### src/rtl/sump_cmd_decoder.sv
// sump_cmd_decoder
// Frames the UART receive byte stream into SUMP commands. An opcode with
// bit 7 clear is a short command; an opcode with bit 7 set is followed by
// four argument bytes, first byte landing in cmd_data[7:0]. One complete
// command at a time is presented on the cmd_valid/cmd_ready port.
//
// Build option: define SUMP_CMD_TIMEOUT_EN to compile an inactivity timer
// that drops a partial long command after TO idle cycles and pulses
// cmd_timeout. Without it, ARG waits indefinitely and cmd_timeout is 0.
module sump_cmd_decoder #(
    parameter int TO = 100000,
    parameter int TL = $clog2(TO + 1)
) (
    input  logic        clk,
    input  logic        rst,
    input  logic        str_tvalid,
    input  logic [7:0]  str_tdata,
    output logic        str_tready,
    output logic        cmd_valid,
    input  logic        cmd_ready,
    output logic [7:0]  cmd_opcode,
    output logic [31:0] cmd_data,
    output logic        cmd_long,
    output logic        cmd_timeout
);

    typedef enum logic [1:0] {
        IDLE = 2'd0,
        ARG  = 2'd1,
        CMD  = 2'd2
    } state_t;

    state_t     state;
    state_t     state_nxt;
    logic [1:0] arg_cnt;
    logic       byte_acc;
    logic       cmd_xfer;
    logic       tmo_hit;

    assign byte_acc = str_tvalid & str_tready;
    assign cmd_xfer = cmd_valid & cmd_ready;

`ifdef SUMP_CMD_TIMEOUT_EN
    logic [TL-1:0] tmo_cnt;

    // Expiry only when no byte arrives in the same cycle: a late byte wins.
    assign tmo_hit = (state == ARG) && !byte_acc && (tmo_cnt == TL'(TO - 1));

    // Idle-cycle counter: runs only inside ARG, restarts on every accepted byte.
    always_ff @(posedge clk or posedge rst) begin
        if (rst)
            tmo_cnt <= '0;
        else if ((state != ARG) || byte_acc)
            tmo_cnt <= '0;
        else
            tmo_cnt <= tmo_cnt + 1'b1;
    end

    // Single-cycle flag telling the host side that framing was resynchronised.
    always_ff @(posedge clk or posedge rst) begin
        if (rst)
            cmd_timeout <= 1'b0;
        else
            cmd_timeout <= tmo_hit;
    end
`else
    assign tmo_hit     = 1'b0;
    assign cmd_timeout = 1'b0;
`endif

    // State register.
    always_ff @(posedge clk or posedge rst) begin
        if (rst)
            state <= IDLE;
        else
            state <= state_nxt;
    end

    // Next-state: opcode selects short/long, 4th argument completes, transfer frees.
    always_comb begin
        state_nxt = state;
        case (state)
            IDLE: begin
                if (byte_acc)
                    state_nxt = str_tdata[7] ? ARG : CMD;
            end
            ARG: begin
                if (byte_acc && (arg_cnt == 2'd3))
                    state_nxt = CMD;
                else if (tmo_hit)
                    state_nxt = IDLE;
            end
            CMD: begin
                if (cmd_xfer)
                    state_nxt = IDLE;
            end
            default: state_nxt = IDLE;
        endcase
    end

    // Handshake outputs decode the state register only, so no input reaches them.
    always_comb begin
        str_tready = 1'b1;
        cmd_valid  = 1'b0;
        case (state)
            CMD:     begin str_tready = 1'b0; cmd_valid = 1'b1; end
            default: begin str_tready = 1'b1; cmd_valid = 1'b0; end
        endcase
    end

    // Command fields: latch opcode in IDLE, fill argument bytes in ARG, hold in CMD.
    always_ff @(posedge clk or posedge rst) begin
        if (rst) begin
            cmd_opcode <= 8'h00;
            cmd_data   <= 32'h0000_0000;
            cmd_long   <= 1'b0;
            arg_cnt    <= 2'd0;
        end else begin
            case (state)
                IDLE: begin
                    if (byte_acc) begin
                        cmd_opcode <= str_tdata;
                        arg_cnt    <= 2'd0;
                        if (str_tdata[7]) begin
                            cmd_long <= 1'b1;
                        end else begin
                            cmd_long <= 1'b0;
                            cmd_data <= 32'h0000_0000;
                        end
                    end
                end
                ARG: begin
                    if (byte_acc) begin
                        cmd_data[{arg_cnt, 3'b000} +: 8] <= str_tdata;
                        arg_cnt                          <= arg_cnt + 2'd1;
                    end else if (tmo_hit) begin
                        cmd_long <= 1'b0;
                        arg_cnt  <= 2'd0;
                    end
                end
                default: begin
                end
            endcase
        end
    end

endmodule

### config.mk
export PLATFORM = asap7
export DESIGN_NAME = sump_cmd_decoder
export DESIGN_NICKNAME = d
export VERILOG_FILES = /design/src/rtl/sump_cmd_decoder.sv
export SDC_FILE = /design/constraint.sdc
export NUM_CORES = 1
export LEC_CHECK = 0
export ABC_AREA = 1
export CORE_UTILIZATION = 50
export CORNER = BC
export DETAILED_ROUTE_END_ITERATION = 8
export DONT_BUFFER_PORTS = 1
export GPL_TIMING_DRIVEN = 0
export MAX_ROUTING_LAYER = M5
export PLACE_DENSITY = 0.7
export SLEW_MARGIN = 15
export SYNTH_ARGS = -nofsm -noshare
export SYNTH_HDL_FRONTEND = slang
export SYNTH_SLANG_ARGS = --single-unit
### constraint.sdc
# times in ps, capacitances in fF
create_clock -name clk -period 139 [get_ports clk]
set_clock_uncertainty 5 [all_clocks]
set_input_delay 13.9 -clock clk [delete_from_list [all_inputs] [get_ports clk]]
set_output_delay 13.9 -clock clk [all_outputs]
set_load 2 [all_outputs]
==> results.ini <==
[routing]
drc=0
dr_total_vias=2364
routed_wl_um=672
wl_per_cell_um=1.62
drt-vias-per-instance=5.70
firstDrtPassIters=3
ant_nets=0
drtIter0Drc=48

[yosys]
syn_area_sq_um=34.9
synth_flop_cell=DFFASRHQNx1
synthCells=251
synth-seq-cells=44
yosysUniqueCellTypes=19
ys_async_sr_fraction_pct=100
yosysSeqAreaShare_pct=47.8
ys_warn_count=1
syn_area_per_cell_sq_um=0.139

[worst_setup_path]
crit_start=state[0]$_DFFE_PP0P_
crit_buf_inv=1
path_depth=5
reg2reg_depth=5
crit_fanout=8
r2r_slack_ps=-24
worst-setup-path-type=flip-flop to flip-flop
cpPeakStageDelay_ps=53
worst_path_max_delay_cell=DFFASRHQNx1
cpLargestDelayFamily=simple AND/OR/NAND/NOR gates
start_kind=flip-flop
worstReg2RegStart=state[0]$_DFFE_PP0P_
cp.arrival_ps=184
endpoint_kind=flip-flop
path_cells=INVx3, NAND2x2, NOR2x2, OAI21x1, NAND2x1
endpoint=cmd_data[11]$_DFFE_PP0P_
required_ps=160
timing.rr.end=cmd_data[11]$_DFFE_PP0P_

[final_layout]
diodes=0
fin_area_sq_um=45.4
area_delta_synth_final_pct=30.1
nets=366
final_util_pct=67.3
drive_gt1_share_pct=30.7

[timing]
hold_viol_final=0
slew_viol_final=0
fin_ws_ps=-23.7
max_freq_mhz=6150
fin_crit_ps=163
maxSlewHeadroom_pct=83.9
finalSetupViolations=45
period_share_pct=117
rsz0062_at_grt=true
worst_pin_slew_ps=51.7

[global_route]
gr-usage-all-layers_pct=10.1
grt_pass1_vias=2173
use_m3_pct=15.4
grtUsagem4_pct=2.75
grt_max_degree=18
overflow=0
grt-busiest-layer=M2
grt_pass1_wl_um=1060
grt_util_m2_pct=17.8

[min_path]
hold_path_class=primary input to flip-flop
hold_depth=4

[floorplan]
die_x_um=10.3
start_util_pct=51.8
rows=30
io_pins=56
dieArea_sq_um=107
die_h_um=10.3
core_sq_um=67.4

[outcome]
status=complete, but fails checks
violations=setup timing

[placement]
place_hpwl_um=463
placed_area_sq_um=39.1
gp_congestion=0.550
post-place-ws_ps=-25.5
io_buffer_count=0

[clock_network]
clock_path_buffers=2
cts_max_level=2
clk_pin_slew_ps=28
clkLatencyLatePin_ps=40
cts_tree=done
cts_buffers=5
numClockSinks=44
root_buffer=BUFx2

[job]
maxCapViolations=0

[power]
vdd_drop_max_uv=13600
leakagePower_nw=22.4
p_per_area_mw_per_mm2=49100

final cells by class:
type	count	area, sq um
clock buffer	8	0.685
timing repair buffer	52	4.62
tie	45	1.97
multi-input combinational	143	15.7
inverter	53	2.46
fill	374	22.0
sequential	44	16.7
buffer	10	1.44
tap	60	1.75
worst min path at each step:
stage	endpoint	from	slack, ps
after floorplan	state[1]$_DFFE_PP0P_	cmd_ready	4
after global placement	state[1]$_DFFE_PP0P_	cmd_ready	4
after global routing	cmd_opcode[4]$_DFFE_PP0P_	str_tdata[4]	0.4
after detailed placement	state[1]$_DFFE_PP0P_	cmd_ready	4
final	cmd_opcode[4]$_DFFE_PP0P_	str_tdata[4]	3
after CTS	cmd_opcode[3]$_DFFE_PP0P_	str_tdata[3]	2
stage by stage:
step	instances	TNS, ps	total power, mW	hold slack, ps
2_1_floorplan	294	-325	1.65	4.01
3_3_place_gp	354	-766	1.74	4.38
3_5_place_dp	356	-809	1.75	4.45
4_1_cts	409	-760	2.14	1.72
5_1_grt	415	-999	2.31	0.430
6_report	415	-807	2.23	3.21
worst register-to-register path: stages, from the launching register on:
cell and delay (ps):
DFFASRHQNx1 53, INVx3 18, NAND2x2 23, NOR2x2 29
OAI21x1 13, NAND2x1 9
cells by family (layout without fill, tap and decap cells):
group / after synthesis / in the layout / share of synthesized area, %
other: 2 / 45 / 0.251
DFF: 44 / 44 / 47.8
and+or+nand+nor: 97 / 98 / 27.5
AOI/OAI and AO/OA: 45 / 45 / 14.4
buffers and inverters: 63 / 123 / 10.0
per-layer routing:
| metal | vias to the layer above | routed length (um) |
|---|---|---|
| M1 | 895 | - |
| M7 | - | 0 |
| M6 | 0 | 0 |
| M5 | 0 | 27 |
| M3 | 127 | 340 |
| M2 | 1305 | 251 |
| M4 | 37 | 53 |
state kept, by name, summed over array words and instances (netlist names):
name	count
arg_cnt	2
state	2
cmd_data	32
cmd_opcode	8
power by group:
group | leakage, nW | switching (mW) | internal (mW)
sequential | 4.63 | 0.0880 | 0.591
combinational | 17.3 | 0.821 | 0.482
clock | 0.457 | 0.147 | 0.0993
synthesized netlist by cell type, types with 2 or more instances:
master | number | area share, %
INVx1 | 50 | 6.3
NAND2x2 | 3 | 1.3
OAI21x1 | 34 | 11
BUFx2 | 5 | 1.0
AO21x1 | 8 | 2.0
INVx2 | 2 | 0.33
NAND3x2 | 2 | 1.7
NOR2x1 | 17 | 4.3
DFFASRHQNx1 | 44 | 48
BUFx6f | 5 | 2.1
NAND2x1 | 66 | 17
NOR2x2 | 8 | 3.3
timing repair:
item | CTS | global route
pin swaps | 34 | 13
cloned | 1 | 2
endpoints found under the hold margin | 55 | 0
setup endpoints to repair | 46 | 47
resized for setup | 20 | 17
setup buffers | 10 | 4
hold buffers | 34 | 0
cells in the final DEF (no fill, tap or decap):
cell,count
BUFx12f,1
BUFx3,10
NOR2x1,1
NOR2x2,25
INVx3,3
NAND3x2,2
INVx2,1
INVx4,1
BUFx10,2
AO21x1,8
NAND2x1,65
INVx1,48
OAI21x1,34
BUFx8,1
OA21x2,1
OAI22x1,1
DFFASRHQNx1,44
AO21x2,1
NAND2x2,4
TIELOx1,1
BUFx2,43
BUFx6f,13
AND2x4,1
TIEHIx1,44
Note: power is estimated with default switching activity, not from simulation.
